$ cat src/rtl/uart_io_bridge.sv
// uart_io_bridge: MMU byte I/O to AXI4-Lite UART Lite master.
// Polls STAT, moves RX bytes into a local FIFO, sends one TX byte.
module uart_io_bridge #(
  parameter logic [31:0] BASE_ADDR     = 32'h0000_0000,
  parameter int          RX_DEPTH_LOG2 = 4
) (
  input  logic        clk,
  input  logic        rstn,
  output logic [7:0]  io_in_data,
  output logic        io_in_vld,
  input  logic        io_in_rdy,
  input  logic [7:0]  io_out_data,
  input  logic        io_out_vld,
  output logic        io_out_rdy,
  output logic [4:0]  io_err,
  input  logic        err_clr,
  output logic [31:0] m_axi_araddr,
  output logic        m_axi_arvalid,
  input  logic        m_axi_arready,
  input  logic [31:0] m_axi_rdata,
  input  logic [1:0]  m_axi_rresp,
  input  logic        m_axi_rvalid,
  output logic        m_axi_rready,
  output logic [31:0] m_axi_awaddr,
  output logic        m_axi_awvalid,
  input  logic        m_axi_awready,
  output logic [31:0] m_axi_wdata,
  output logic [3:0]  m_axi_wstrb,
  output logic        m_axi_wvalid,
  input  logic        m_axi_wready,
  input  logic [1:0]  m_axi_bresp,
  input  logic        m_axi_bvalid,
  output logic        m_axi_bready
);

  localparam int AW = RX_DEPTH_LOG2;

  typedef enum logic [3:0] {
    INIT, INIT_W, INIT_B, IDLE,
    STAT_AR, STAT_R, DECIDE,
    RX_AR, RX_R, TX_W, TX_B
  } state_t;

  state_t      state, state_n;
  logic [7:0]  stat, stat_n;
  logic [7:0]  tx_data;
  logic        tx_pend, tx_pend_n;
  logic        out_rdy_n;
  logic [4:0]  err_n;
  logic        arvalid_n, rready_n;
  logic        awvalid_n, wvalid_n, bready_n;
  logic [31:0] araddr_n, awaddr_n, wdata_n;
  logic        cap, push, pop;

  logic [7:0]  mem [2**AW];
  logic [AW:0] wr_ptr, rd_ptr;
  logic        full, empty;

  logic unused_ok;
  assign unused_ok = ^{m_axi_rdata[31:8], m_axi_rresp[0],
                       m_axi_bresp[0], stat[7:4], stat[2]};

  assign empty = (wr_ptr == rd_ptr);
  assign full  = (wr_ptr[AW] != rd_ptr[AW]) &&
                 (wr_ptr[AW-1:0] == rd_ptr[AW-1:0]);

  assign io_in_vld   = !empty;
  assign io_in_data  = mem[rd_ptr[AW-1:0]];
  assign pop         = io_in_vld && io_in_rdy;
  assign cap         = io_out_vld && io_out_rdy;
  assign m_axi_wstrb = m_axi_wvalid ? 4'b0001 : 4'b0000;

  // Next-state, AXI channel and error/TX flag computation.
  always_comb begin
    state_n   = state;
    stat_n    = stat;
    tx_pend_n = tx_pend;
    out_rdy_n = io_out_rdy;
    err_n     = io_err;
    arvalid_n = m_axi_arvalid;
    araddr_n  = m_axi_araddr;
    rready_n  = m_axi_rready;
    awvalid_n = m_axi_awvalid;
    awaddr_n  = m_axi_awaddr;
    wvalid_n  = m_axi_wvalid;
    wdata_n   = m_axi_wdata;
    bready_n  = m_axi_bready;
    push      = 1'b0;

    if (cap) begin
      tx_pend_n = 1'b1;
      out_rdy_n = 1'b0;
    end

    unique case (state)
      INIT: begin
        awvalid_n = 1'b1;
        wvalid_n  = 1'b1;
        awaddr_n  = BASE_ADDR + 32'hC;
        wdata_n   = 32'h3;
        state_n   = INIT_W;
      end
      INIT_W, TX_W: begin
        awvalid_n = m_axi_awvalid && !m_axi_awready;
        wvalid_n  = m_axi_wvalid && !m_axi_wready;
        if (!awvalid_n && !wvalid_n) begin
          bready_n = 1'b1;
          state_n  = (state == INIT_W) ? INIT_B : TX_B;
        end
      end
      INIT_B: begin
        if (m_axi_bvalid) begin
          bready_n  = 1'b0;
          out_rdy_n = 1'b1;
          state_n   = IDLE;
        end
      end
      IDLE: begin
        arvalid_n = 1'b1;
        araddr_n  = BASE_ADDR + 32'h8;
        state_n   = STAT_AR;
      end
      STAT_AR, RX_AR: begin
        if (m_axi_arready) begin
          arvalid_n = 1'b0;
          rready_n  = 1'b1;
          state_n   = (state == STAT_AR) ? STAT_R : RX_R;
        end
      end
      STAT_R: begin
        if (m_axi_rvalid) begin
          rready_n   = 1'b0;
          stat_n     = m_axi_rdata[7:0];
          err_n[3:1] = err_n[3:1] | m_axi_rdata[7:5];
          if (m_axi_rresp[1]) begin
            err_n[4] = 1'b1;
            state_n  = IDLE;
          end else begin
            state_n  = DECIDE;
          end
        end
      end
      DECIDE: begin
        if (stat[1] && full) err_n[0] = 1'b1;
        if (stat[0] && !full) begin
          arvalid_n = 1'b1;
          araddr_n  = BASE_ADDR;
          state_n   = RX_AR;
        end else if (tx_pend && !stat[3]) begin
          awvalid_n = 1'b1;
          wvalid_n  = 1'b1;
          awaddr_n  = BASE_ADDR + 32'h4;
          wdata_n   = {24'h0, tx_data};
          state_n   = TX_W;
        end else begin
          state_n   = IDLE;
        end
      end
      RX_R: begin
        if (m_axi_rvalid) begin
          rready_n = 1'b0;
          if (m_axi_rresp[1]) err_n[4] = 1'b1;
          else push = 1'b1;
          state_n  = IDLE;
        end
      end
      TX_B: begin
        if (m_axi_bvalid) begin
          bready_n  = 1'b0;
          tx_pend_n = 1'b0;
          out_rdy_n = 1'b1;
          if (m_axi_bresp[1]) err_n[4] = 1'b1;
          state_n   = IDLE;
        end
      end
      default: state_n = INIT;
    endcase

    if (err_clr) err_n = '0;
  end

  // Control and AXI output registers.
  always_ff @(posedge clk or negedge rstn) begin
    if (!rstn) begin
      state         <= INIT;
      stat          <= '0;
      tx_pend       <= 1'b0;
      tx_data       <= '0;
      io_out_rdy    <= 1'b0;
      io_err        <= '0;
      m_axi_arvalid <= 1'b0;
      m_axi_araddr  <= '0;
      m_axi_rready  <= 1'b0;
      m_axi_awvalid <= 1'b0;
      m_axi_awaddr  <= '0;
      m_axi_wvalid  <= 1'b0;
      m_axi_wdata   <= '0;
      m_axi_bready  <= 1'b0;
    end else begin
      state         <= state_n;
      stat          <= stat_n;
      tx_pend       <= tx_pend_n;
      io_out_rdy    <= out_rdy_n;
      io_err        <= err_n;
      m_axi_arvalid <= arvalid_n;
      m_axi_araddr  <= araddr_n;
      m_axi_rready  <= rready_n;
      m_axi_awvalid <= awvalid_n;
      m_axi_awaddr  <= awaddr_n;
      m_axi_wvalid  <= wvalid_n;
      m_axi_wdata   <= wdata_n;
      m_axi_bready  <= bready_n;
      if (cap) tx_data <= io_out_data;
    end
  end

  // RX FIFO pointers; extra MSB separates full from empty.
  always_ff @(posedge clk or negedge rstn) begin
    if (!rstn) begin
      wr_ptr <= '0;
      rd_ptr <= '0;
    end else begin
      if (push) wr_ptr <= wr_ptr + 1'b1;
      if (pop)  rd_ptr <= rd_ptr + 1'b1;
    end
  end

  // RX FIFO storage.
  always_ff @(posedge clk) begin
    if (push) mem[wr_ptr[AW-1:0]] <= m_axi_rdata[7:0];
  end

endmodule

$ cat config.mk
export PLATFORM = ihp-sg13g2
export DESIGN_NAME = uart_io_bridge
export DESIGN_NICKNAME = d
export VERILOG_FILES = /design/src/rtl/uart_io_bridge.sv
export SDC_FILE = /design/constraint.sdc
export NUM_CORES = 1
export LEC_CHECK = 0
export ABC_AREA = 1
export BUFFER_PORTS_ARGS = -buffer_cell sg13g2_buf_1
export CORE_ASPECT_RATIO = 1.1
export CORE_UTILIZATION = 52
export CTS_BUF_LIST = sg13g2_buf_2
export DETAILED_ROUTE_END_ITERATION = 10
export GPL_ROUTABILITY_DRIVEN = 0
export PLACE_DENSITY_LB_ADDON = 0.25
export SETUP_SLACK_MARGIN = 0.3
export SYNTH_ARGS = -nofsm -noshare
export SYNTH_HDL_FRONTEND = slang
export SYNTH_SLANG_ARGS = --single-unit
export TNS_END_PERCENT = 10
$ cat constraint.sdc
create_clock -name clk -period 1.3 [get_ports clk]
set_input_delay 0.26 -clock clk [delete_from_list [all_inputs] [get_ports clk]]
set_output_delay 0.26 -clock clk [all_outputs]
set_load 0.05 [all_outputs]
After elaboration in Yosys (flattened, before gate mapping)
Memories as Yosys holds them, arrays and structs flattened.
Cells that the tools add are included.
{"block": "op_classes", "mux": 54, "eq_ne": 26, "bitwise_logic": 1, "n_addsub": 2, "reduce_logical": 43}
{"cell": "case mux 32 bit (2 select lines)", "count": 3}
{"cell": "two-way mux 32 bit", "count": 5}
{"cell": "two-way mux 4 bit", "count": 10}
{"cell": "case mux 4 bit (8 select lines)", "count": 1}
{"cell": "two-way mux 1 bit", "count": 26}
{"cell": "== test 4 x 3 -> 1 bit (second input constant)", "count": 4}
{"cell": "nonzero test 2 bit", "count": 8}
{"cell": "AND reduction 3 bit", "count": 5}
{"cell": "!= test 2 bit (second input constant)", "count": 7}
{"cell": "== test 4 bit (second input constant)", "count": 3}
{"cell": "!= test 3 bit (second input constant)", "count": 4}
{"cell": "case mux 1 bit (3 select lines)", "count": 4}
{"cell": "adder 5 x 1 -> 5 bit (second input constant)", "count": 2}
{"cell": "AND reduction 5 bit", "count": 2}
{"cell": "logical AND 1 bit", "count": 9}
{"cell": "== test 4 x 2 -> 1 bit (second input constant)", "count": 2}
{"cell": "AND reduction 2 bit", "count": 4}
{"cell": "OR reduction 2 bit", "count": 4}
{"cell": "logical NOT 1 bit", "count": 7}
{"cell": "two-way mux 3 bit", "count": 2}
{"cell": "nonzero test 3 bit", "count": 2}
{"cell": "== test 5 bit", "count": 1}
{"cell": "two-way mux 5 bit", "count": 1}
{"cell": "== test 4 x 1 -> 1 bit (second input constant)", "count": 1}
{"cell": "other kinds (7)", "count": 9}
{"block": "totals", "regBits": 134, "input_bits": 54, "mem_count": 1, "ramBits": 128, "word_cells": 145}
{"name": "mem", "words": 16, "width": 8, "rd": 1, "rd_ports_with_merged_regs": 0, "wr": 1, "line_no": "55", "rtl": "logic [7:0] mem [2**AW];"}

Longest topological paths before layout
Gate-level depths: netlist (run 1).
{"block": "logic_depth", "depth_word": 6, "ltp_mapped": 11, "ltp_nobuf": 10}

Worst setup path before layout (run 1)
OpenSTA, ideal clock, no wires.
{"block": "synth_timing", "path_kind": "register -> output", "startpoint": "register rd_ptr[1]", "endpoint": "output port io_in_data[6]", "required_time_ns": 1.040, "t_arrival_ns": 1.162, "path_slack_ns": -0.122, "n_path_buf": 1, "stages_incl_launch_ff": 8, "cell_sequence": "dfrbpq_1 inv_1 nor2_1 buf_1 a22oi_1 o21ai_1 nor2_1 o21ai_1"}
{"block": "synth_between", "elab_chain_len": 1}
{"element": "start, declared", "line_no": "56", "rtl": "logic [AW:0] wr_ptr, rd_ptr;"}
{"element": "start signal, assigned", "line_no": "224", "rtl": "if (pop) rd_ptr <= rd_ptr + 1'b1;"}
{"element": "memory (16 x 8 bit)"}
{"element": "end, declared", "line_no": "9", "rtl": "output logic [7:0] io_in_data,"}
No other way between the ends.

Worst setup path after layout (run 1)
{"block": "layout_timing", "startpoint": "register rd_ptr[0]", "endpoint": "output port io_in_data[3]"}
The elaborated chain is that of the path after synthesis.

==> reports/metrics.yaml, run 1 <==
hold_violations: 0
htreeDepth: 5
drv_slew: 0
reg2reg_to: "m_axi_wvalid"
clkLatencyLatePin_ns: 0.45
cp.arrival_ns: 1.54
grt_setup_unrepaired: "yes"
layout.cells.non_filler: 1379
cts_sinks: 176
die_area_um2: 43720
clockRootBuffer: "buf_2"
vias: 7433
max-slew-margin-rel: 0.8840
nNetsFinal: 1419
violations: "max-fanout violations, negative setup slack"
final_common_cell: "nand2_1"
cts_tree: "built"
dieWidth_um: 201.0
r2r_cells: 15
fmaxAchievable_mhz: 555.7
cp_slowest_stage_delay_ns: 0.20
core_region_area_um2: 29420
end_kind: "output pin"
first_global_vias: 7519
yosysWarnings: 1
cp_cell_sequence: "buf_8, nor2_2, buf_8, buf_8, and2_1, a221oi_1, nor2_1, nor2_2, a21oi_2, buf_8"
fin_worst_skew_ns: 0.01639
syn-instance-count: 1005
drt-metal2-wl_um: 16920
drt_iter0_drc: 360
tap_cells: 0
wl_per_cell_um: 23.53
p_leak_uw: 0.7174
yosysSeqAreaShare: 0.5474
start_util: 0.5354
grt_overflow: 0
die_h_um: 217.5
setup_viol: 81
critical_path_class: "flip-flop to output pin"
p_total_uw: 17220
cts.path.max_buffers: 3
path_clk_slew_ns: 0.07
drive_gt1_frac: 0.1907
grt_usage: 0.09454
ir_drop_mv: 7.895
p_per_area_nw_per_um2: 861.3
placed_cells: 1278
io_pins: 174
worstReg2RegStart: "rd_ptr[0]"
period_share: 1.384
synthDistinctLibCells: 31
final_antenna_net_count: 0
dr_wl_metal4_um: 1282
antenna_found_initial: 0
hp-class: "primary input to flip-flop"
cts_made_buffers: 49
max_cap_violations: 0
fillers: 1407
cp.depth: 10
grt_pass1_wl_um: 48680
whs_path_depth: 3
min_period_ns: 1.800
critical_path.top_delay_family: "buffers and inverters"
core.rowCount: 47
cp.required_ns: 1.04
wl_metal3_um: 14250
dp_hpwl_um: 23910
vias_per_cell: 5.390
drt_wl_total_um: 32450
critPathMostFrequentCell: "buf_8"
ys_ff_latch: 176
antenna_cells: 0
synth_area_um2: 15750
outcome: "finished with violations"
worstSetupStartpointType: "flip-flop"
holdWs_ns: 0.07920
portBuffers: 59
r2r_slack_ns: -0.18
drcViolationCount: 0
syn_to_final_growth_pct: 26.94
cp-endpoint: "io_in_data[3]"
final.setup.worst_slack_ns: -0.4996
critPathBufInv: 4
cp-startpoint: "rd_ptr[0]"
slowest_stage: "dfrbpq_1"
fanout_violations: 1
dr.pass1.iters: 4
cp_max_fo: 8
final_cell_mix: "176 x nand2_1, 165 x o21ai_1, 158 x dfrbpq_1"
tightest_slew_ns: 0.2908
synth.avg_cell_area_um2: 15.67
grt_max_degree: 17
ys.flop_type: "dfrbpq_1"
worst min-delay path by stage:
stage / startpoint / end / slack [ns]
after floorplan: mem[12][7] / mem[12][7] / 0.27
after detailed placement: mem[8][1] / mem[8][1] / 0.28
after global placement: io_err[2] / io_err[2] / 0.27
final: m_axi_rdata[4] / mem[10][4] / 0.08
after global routing: m_axi_rdata[1] / stat[1] / 0.02
after CTS: m_axi_bvalid / tx_pend / 0.0004
report_power, final:
group | switching, µW | internal (µW)
registers | 331 | 8380
logic | 3590 | 2810
clock network | 1320 | 784
total | 5250 | 12000
worst min-delay path, stage by stage:
cell     delay, ns
buf_1         0.05
inv_1         0.11
o21ai_1       0.08
synthesized netlist by cell type, drive strengths merged, types with 2 or more instances:
library cell    n  area share
nand3          64       0.037
nor2           49       0.024
nor2b          10      0.0058
dfrbpq        176        0.55
a21o            3      0.0024
mux2            2      0.0023
nand2         211        0.10
buf           144       0.080
o21ai         165       0.095
nor3            8      0.0055
a22oi          14      0.0096
xnor2          11       0.010
inv            41       0.014
a221oi          7      0.0065
nand2b         55       0.032
a21oi          39       0.022
registers in the layout, summed over array words and instances (netlist names), 2 cells and up:
register and cells:
io_err 5, m_axi_awaddr 2, m_axi_wdata 8, mem 128
rd_ptr 5, stat 3, state 4, tx_data 8
wr_ptr 5
repair_timing:
action,CTS,global route
gates resized for setup,69,90
pin swaps,19,29
setup endpoints to repair,196,197
setup buffers,10,9
endpoints found under the hold margin,13,8
hold buffers,12,5
stage by stage:
stage	TNS, ns	setup slack, ns	area (µm²)	utilization
2_1_floorplan	0	0.04144	17430	-
3_3_place_gp	-1.814	-0.06566	18250	0.6202
3_5_place_dp	-2.452	-0.07611	18250	0.6202
4_1_cts	-7.055	-0.5248	19390	0.6590
5_1_grt	-25.93	-0.6709	20000	0.6797
6_report	-7.971	-0.4996	20000	0.6797
logic make-up (layout without fill, tap and decap cells):
logic type | count (synthesis) | after routing | synth area share
simple gates | 400 | 400 | 0.2076
compound gates | 228 | 228 | 0.1360
buf+inv | 185 | 345 | 0.09480
flops | 176 | 176 | 0.5474
xor+xnor | 12 | 12 | 0.01106
other cells | 2 | 216 | 0.0009215
mux | 2 | 2 | 0.002304
area by class of cell:
cell class,count,area [µm²],area share
Clock inverter,16,87.09,0.004355
Sequential cell,176,8655,0.4328
Timing Repair Buffer,239,3221,0.1611
Inverter,41,243.1,0.01216
Multi-Input combinational cell,642,5779,0.2890
Clock buffer,49,444.5,0.02223
Tie cell,216,1568,0.07840
routing by layer:
metal / track usage / share of wire
Metal2: 0.2338 / 0.52
Metal3: 0.1512 / 0.44
Metal4: 0 / 0.040
Metal5: 0 / 0
Power figures use the tool's default switching activity.
==> run 2, diff against run 1 <==
Clock period 1.3 ns to 1.5 ns, I/O delays scaled along.
==> reports/metrics.yaml, run 2 (synthesis gave the netlist of run 1 again) <==
outcome: "finished with violations"
violations: "max-fanout violations, negative setup slack"
slowest_stage: "dfrbpq_2"
largest_register_ffs: 128
drv_slew: 0
pre_cts_slack_ns: 0.01282
p_total_uw: 14480
period_share: 1.246
wl_per_cell_um: 24.66
cp_max_fo: 6
drive_gt1_frac: 0.1870
fillers: 1399
clockRootBuffer: "buf_2"
drt_iter0_drc: 519
p_leak_uw: 0.7256
r2r_cells: 13
vias_per_cell: 5.525
p_comb_frac: 0.354
first_global_vias: 7392
grt_usage: 0.09754
cp.required_ns: 1.20
netSwitchingPower_uw: 4481
grt_setup_unrepaired: "yes"
die_area_um2: 43720
cp_cell_sequence: "buf_2, buf_8, buf_2, nand2b_1, nand3_1, nand3_1, a21oi_1, nor2_2, buf_8"
syn_to_final_growth_pct: 26.10
hp-class: "primary input to flip-flop"
dieWidth_um: 201.0
whs_path_depth: 3
grt_max_degree: 17
final_antenna_net_count: 0
dp_hpwl_um: 24850
seqPwrFrac: 0.521
power.internal_uw: 9995
swShare: 0.3095
die_h_um: 217.5
path_clk_slew_ns: 0.07
end_kind: "output pin"
ir_drop_mv: 10.57
core_region_area_um2: 29420
hold_violations: 0
fmaxAchievable_mhz: 535.2
max-slew-margin-rel: 0.8973
htreeDepth: 5
final.setup.worst_slack_ns: -0.3685
tightest_slew_ns: 0.2575
cts_sinks: 176
portBuffers: 59
io_pins: 174
cts_made_buffers: 49
start_util: 0.5354
cts_tree: "built"
grt_pass1_wl_um: 49830
clkPwrFrac: 0.125
clkLatencyLatePin_ns: 0.46
cts.path.max_buffers: 3
fanout_violations: 1
fin_worst_skew_ns: 0.02355
cp_slowest_stage_delay_ns: 0.27
placed_cells: 1250
worstSetupStartpointType: "flip-flop"
setup_viol: 14
drt_wl_total_um: 33370
max_cap_violations: 0
grt_overflow: 0
p_per_area_nw_per_um2: 728.8
min_period_ns: 1.869
layout.cells.non_filler: 1353
core.rowCount: 47
drcViolationCount: 0
vias: 7475
antenna_cells: 0
final_common_cell: "dfrbpq_1"
final_cell_mix: "168 x dfrbpq_1, 167 x nand2_1, 165 x o21ai_1"
finish.utilization: 0.6752
nNetsFinal: 1393
antenna_found_initial: 0
critical_path_class: "flip-flop to output pin"
cp.arrival_ns: 1.57
tap_cells: 0
dr.pass1.iters: 5
==> run 2: cell types whose count changed in the layout (fill, tap and decap cells not counted), sizes merged <==
cell and change:
buf -21, dlygate4sd3 -5
==> run 2: per-layer routing <==
| layer | wire [µm] | vias to the layer above | GRT usage |
|---|---|---|---|
| Metal1 | - | 3827 | - |
| Metal2 | 17520 | 3429 | 0.2417 |
| Metal3 | 14510 | 219 | 0.1556 |
| Metal4 | 1339 | 0 | 0 |
| Metal5 | 0 | - | 0 |
==> run 2: what timing repair did <==
item,CTS,global route
hold buffers,0,12
gates resized for setup,115,84
endpoints found under the hold margin,0,12
pin swaps,25,34
endpoints found under the setup margin,166,191
setup buffers,13,13
==> run 2: worst paths after layout <==
| path | startpoint | endpoint | slack [ns] |
|---|---|---|---|
| max reg2reg | rd_ptr[0] | m_axi_wdata[4] | -0.02 |
| min in group asynchronous | rstn | io_err[4] | 0.14 |
| min | m_axi_rdata[6] | io_err[2] | 0.06 |
| max in group asynchronous | rstn | tx_data[4] | 0.97 |
| min reg2reg | mem[12][5] | mem[12][5] | 0.29 |
| max | rd_ptr[0] | io_in_data[4] | -0.37 |
==> run 2: through the flow <==
step	setup TNS [ns]	area, µm²	hold slack (ns)
2_1_floorplan	0	17430	0.2656
3_3_place_gp	0	17740	0.2717
3_5_place_dp	0	17740	0.2774
4_1_cts	-2.949	19040	0.001935
5_1_grt	-5.376	19860	0.004549
6_report	-3.017	19860	0.05947
==> run 2: layout make-up <==
type                    instances  area [µm²]  share of cell area
clock buffers                  49       444.5             0.02238
clock inverters                16       87.09            0.004384
inverters                      41       252.2             0.01270
multi-input cells             642        5797              0.2918
flip-flops and latches        176        8637              0.4348
tie cells                     216        1568             0.07892
repair buffers                213        3079              0.1550
==> run 2: worst max-delay path: cells and delay by family (launching register included) <==
family | cells | cell delay [ns]
buf+inv | 4 | 0.38
simple gates | 4 | 0.31
compound gates | 1 | 0.15
flops | 1 | 0.27
==> run 2: power by group through the flow <==
stage / sequential, µW / combinational, µW / clock, µW
after floorplan: 7820 / 2740 / 0
after global placement: 7610 / 4420 / 0
after detailed placement: 7630 / 4470 / 0
after CTS: 7510 / 4760 / 1820
after global routing: 7580 / 5560 / 2010
final: 7550 / 5120 / 1810
==> run 3, diff against run 2 <==
Settings changed: REMOVE_ABC_BUFFERS from default to 1.
==> reports/metrics.yaml, run 3 (synthesis gave the netlist of run 1 again) <==
multiInputGateArea_um2: 5802
drive_gt1_frac: 0.1849
p_per_area_nw_per_um2: 730.9
setup_viol: 17
drt_iter0_drc: 321
tap_cells: 0
path_clk_slew_ns: 0.07
cts_tree: "built"
cp-endpoint: "io_in_data[6]"
critical_path_class: "flip-flop to output pin"
start_util: 0.5354
ir_drop_mv: 13.19
metal2_usage: 0.2341
use_metal4: 0
cp.arrival_ns: 1.54
r2r_slack_ns: -0.03
hp-class: "primary input to flip-flop"
syn_to_final_growth_pct: 26.26
busiest_layer: "Metal2"
cts.path.max_buffers: 3
worstSetupStartpointType: "flip-flop"
pre_cts_slack_ns: -0.02332
cts_sinks: 176
grt_setup_unrepaired: "yes"
fanout_violations: 1
cp.required_ns: 1.20
vias: 7191
dp_hpwl_um: 23210
reg2reg_to: "m_axi_wdata[3]"
fin_area_um2: 19890
grt_max_degree: 17
die_h_um: 217.5
fillers: 1386
grt_overflow: 0
period_share: 1.226
clkLatencyLatePin_ns: 0.47
drcViolationCount: 0
final_common_cell: "nand2_1"
fmaxAchievable_mhz: 543.8
nNetsFinal: 1392
place_area_um2: 17580
antenna_cells: 0
largest_register_ffs: 128
max_cap_violations: 0
htreeDepth: 5
seq_area_um2: 8640
cts_made_buffers: 49
drv_slew: 0
min_period_ns: 1.839
violations: "max-fanout violations, negative setup slack"
core_region_area_um2: 29420
dr.pass1.iters: 4
max-slew-margin-rel: 0.8897
wl_per_cell_um: 23.66
worstReg2RegStart: "rd_ptr[0]"
outcome: "finished with violations"
clockRootBuffer: "buf_2"
end_kind: "output pin"
core.rowCount: 47
final_antenna_net_count: 0
tightest_slew_ns: 0.2766
first_global_vias: 7340
drt_wl_total_um: 31990
grt_usage: 0.09445
final_cell_mix: "175 x nand2_1, 166 x dfrbpq_1, 165 x o21ai_1"
portBuffers: 59
r2r_cells: 14
final.setup.worst_slack_ns: -0.3389
io_pins: 174
grt_pass1_wl_um: 48380
use_metal3: 0.1507
cp-startpoint: "rd_ptr[0]"
vias_per_cell: 5.319
fin_worst_skew_ns: 0.02693
dieWidth_um: 201.0
p_leak_uw: 0.7252
hold_violations: 0
die_area_um2: 43720
antenna_found_initial: 0
cp_max_fo: 6
==> run 3: layer usage <==
layer | up-vias | wire length [µm] | share of wire
Metal5 | - | 0 | 0
Metal4 | 0 | 748 | 0.023
Metal3 | 120 | 14200 | 0.44
Metal2 | 3247 | 17040 | 0.53
Metal1 | 3824 | - | -
==> run 3: layout make-up <==
class	count	share of cell area
Timing Repair Buffer	212	0.1561
Clock inverter	16	0.004379
Tie cell	216	0.07882
Sequential cell	176	0.4344
Multi-Input combinational cell	642	0.2917
Inverter	41	0.01222
Clock buffer	49	0.02235
==> run 3: metrics by stage <==
step / cells / hold WS, ns / util / TNS [ns] / total power, µW
after floorplan: 1075 / 0.2657 / - / -7.928 / 10200
after global placement: 1250 / 0.2698 / 0.5975 / -0.004120 / 11840
after detailed placement: 1250 / 0.2786 / 0.5975 / -0.05321 / 11910
after CTS: 1338 / 0.0002840 / 0.6556 / -2.554 / 14160
after global routing: 1352 / 0.002462 / 0.6760 / -4.803 / 15200
final: 1352 / 0.05668 / 0.6760 / -2.816 / 14540
==> run 3: worst min path at each step <==
stage | start | to | slack [ns] | cells after the start
global placement | io_err[2] | io_err[2] | 0.27 | 2
detailed placement | mem[5][5] | mem[5][5] | 0.28 | 2
CTS | io_out_data[3] | tx_data[3] | 0.0003 | 3
finish | m_axi_rdata[2] | mem[1][2] | 0.06 | 3
global route | m_axi_rdata[2] | mem[1][2] | 0.002 | 3
floorplan | mem[0][1] | mem[0][1] | 0.27 | 2
==> run 3: report_power, final <==
part           switching, µW  internal [µW]
Clock                   1140            680
Sequential               286           7250
Combinational           3040           2140
Total                   4470          10100
==> run 3: timing repair <==
item | in CTS | in global routing
hold buffers | 3 | 10
setup buffers | 20 | 4
hold endpoints to repair | 3 | 12
pin swaps | 47 | 58
endpoints found under the setup margin | 170 | 191
resized for setup | 165 | 71
==> run 3: critical path: stages, from the launching register on <==
cell      delay [ns]
dfrbpq_2        0.24
nand2_1         0.10
inv_2           0.08
buf_4           0.13
a22oi_1         0.06
o21ai_1         0.08
o21ai_1         0.09
o21ai_1         0.17
buf_8           0.14
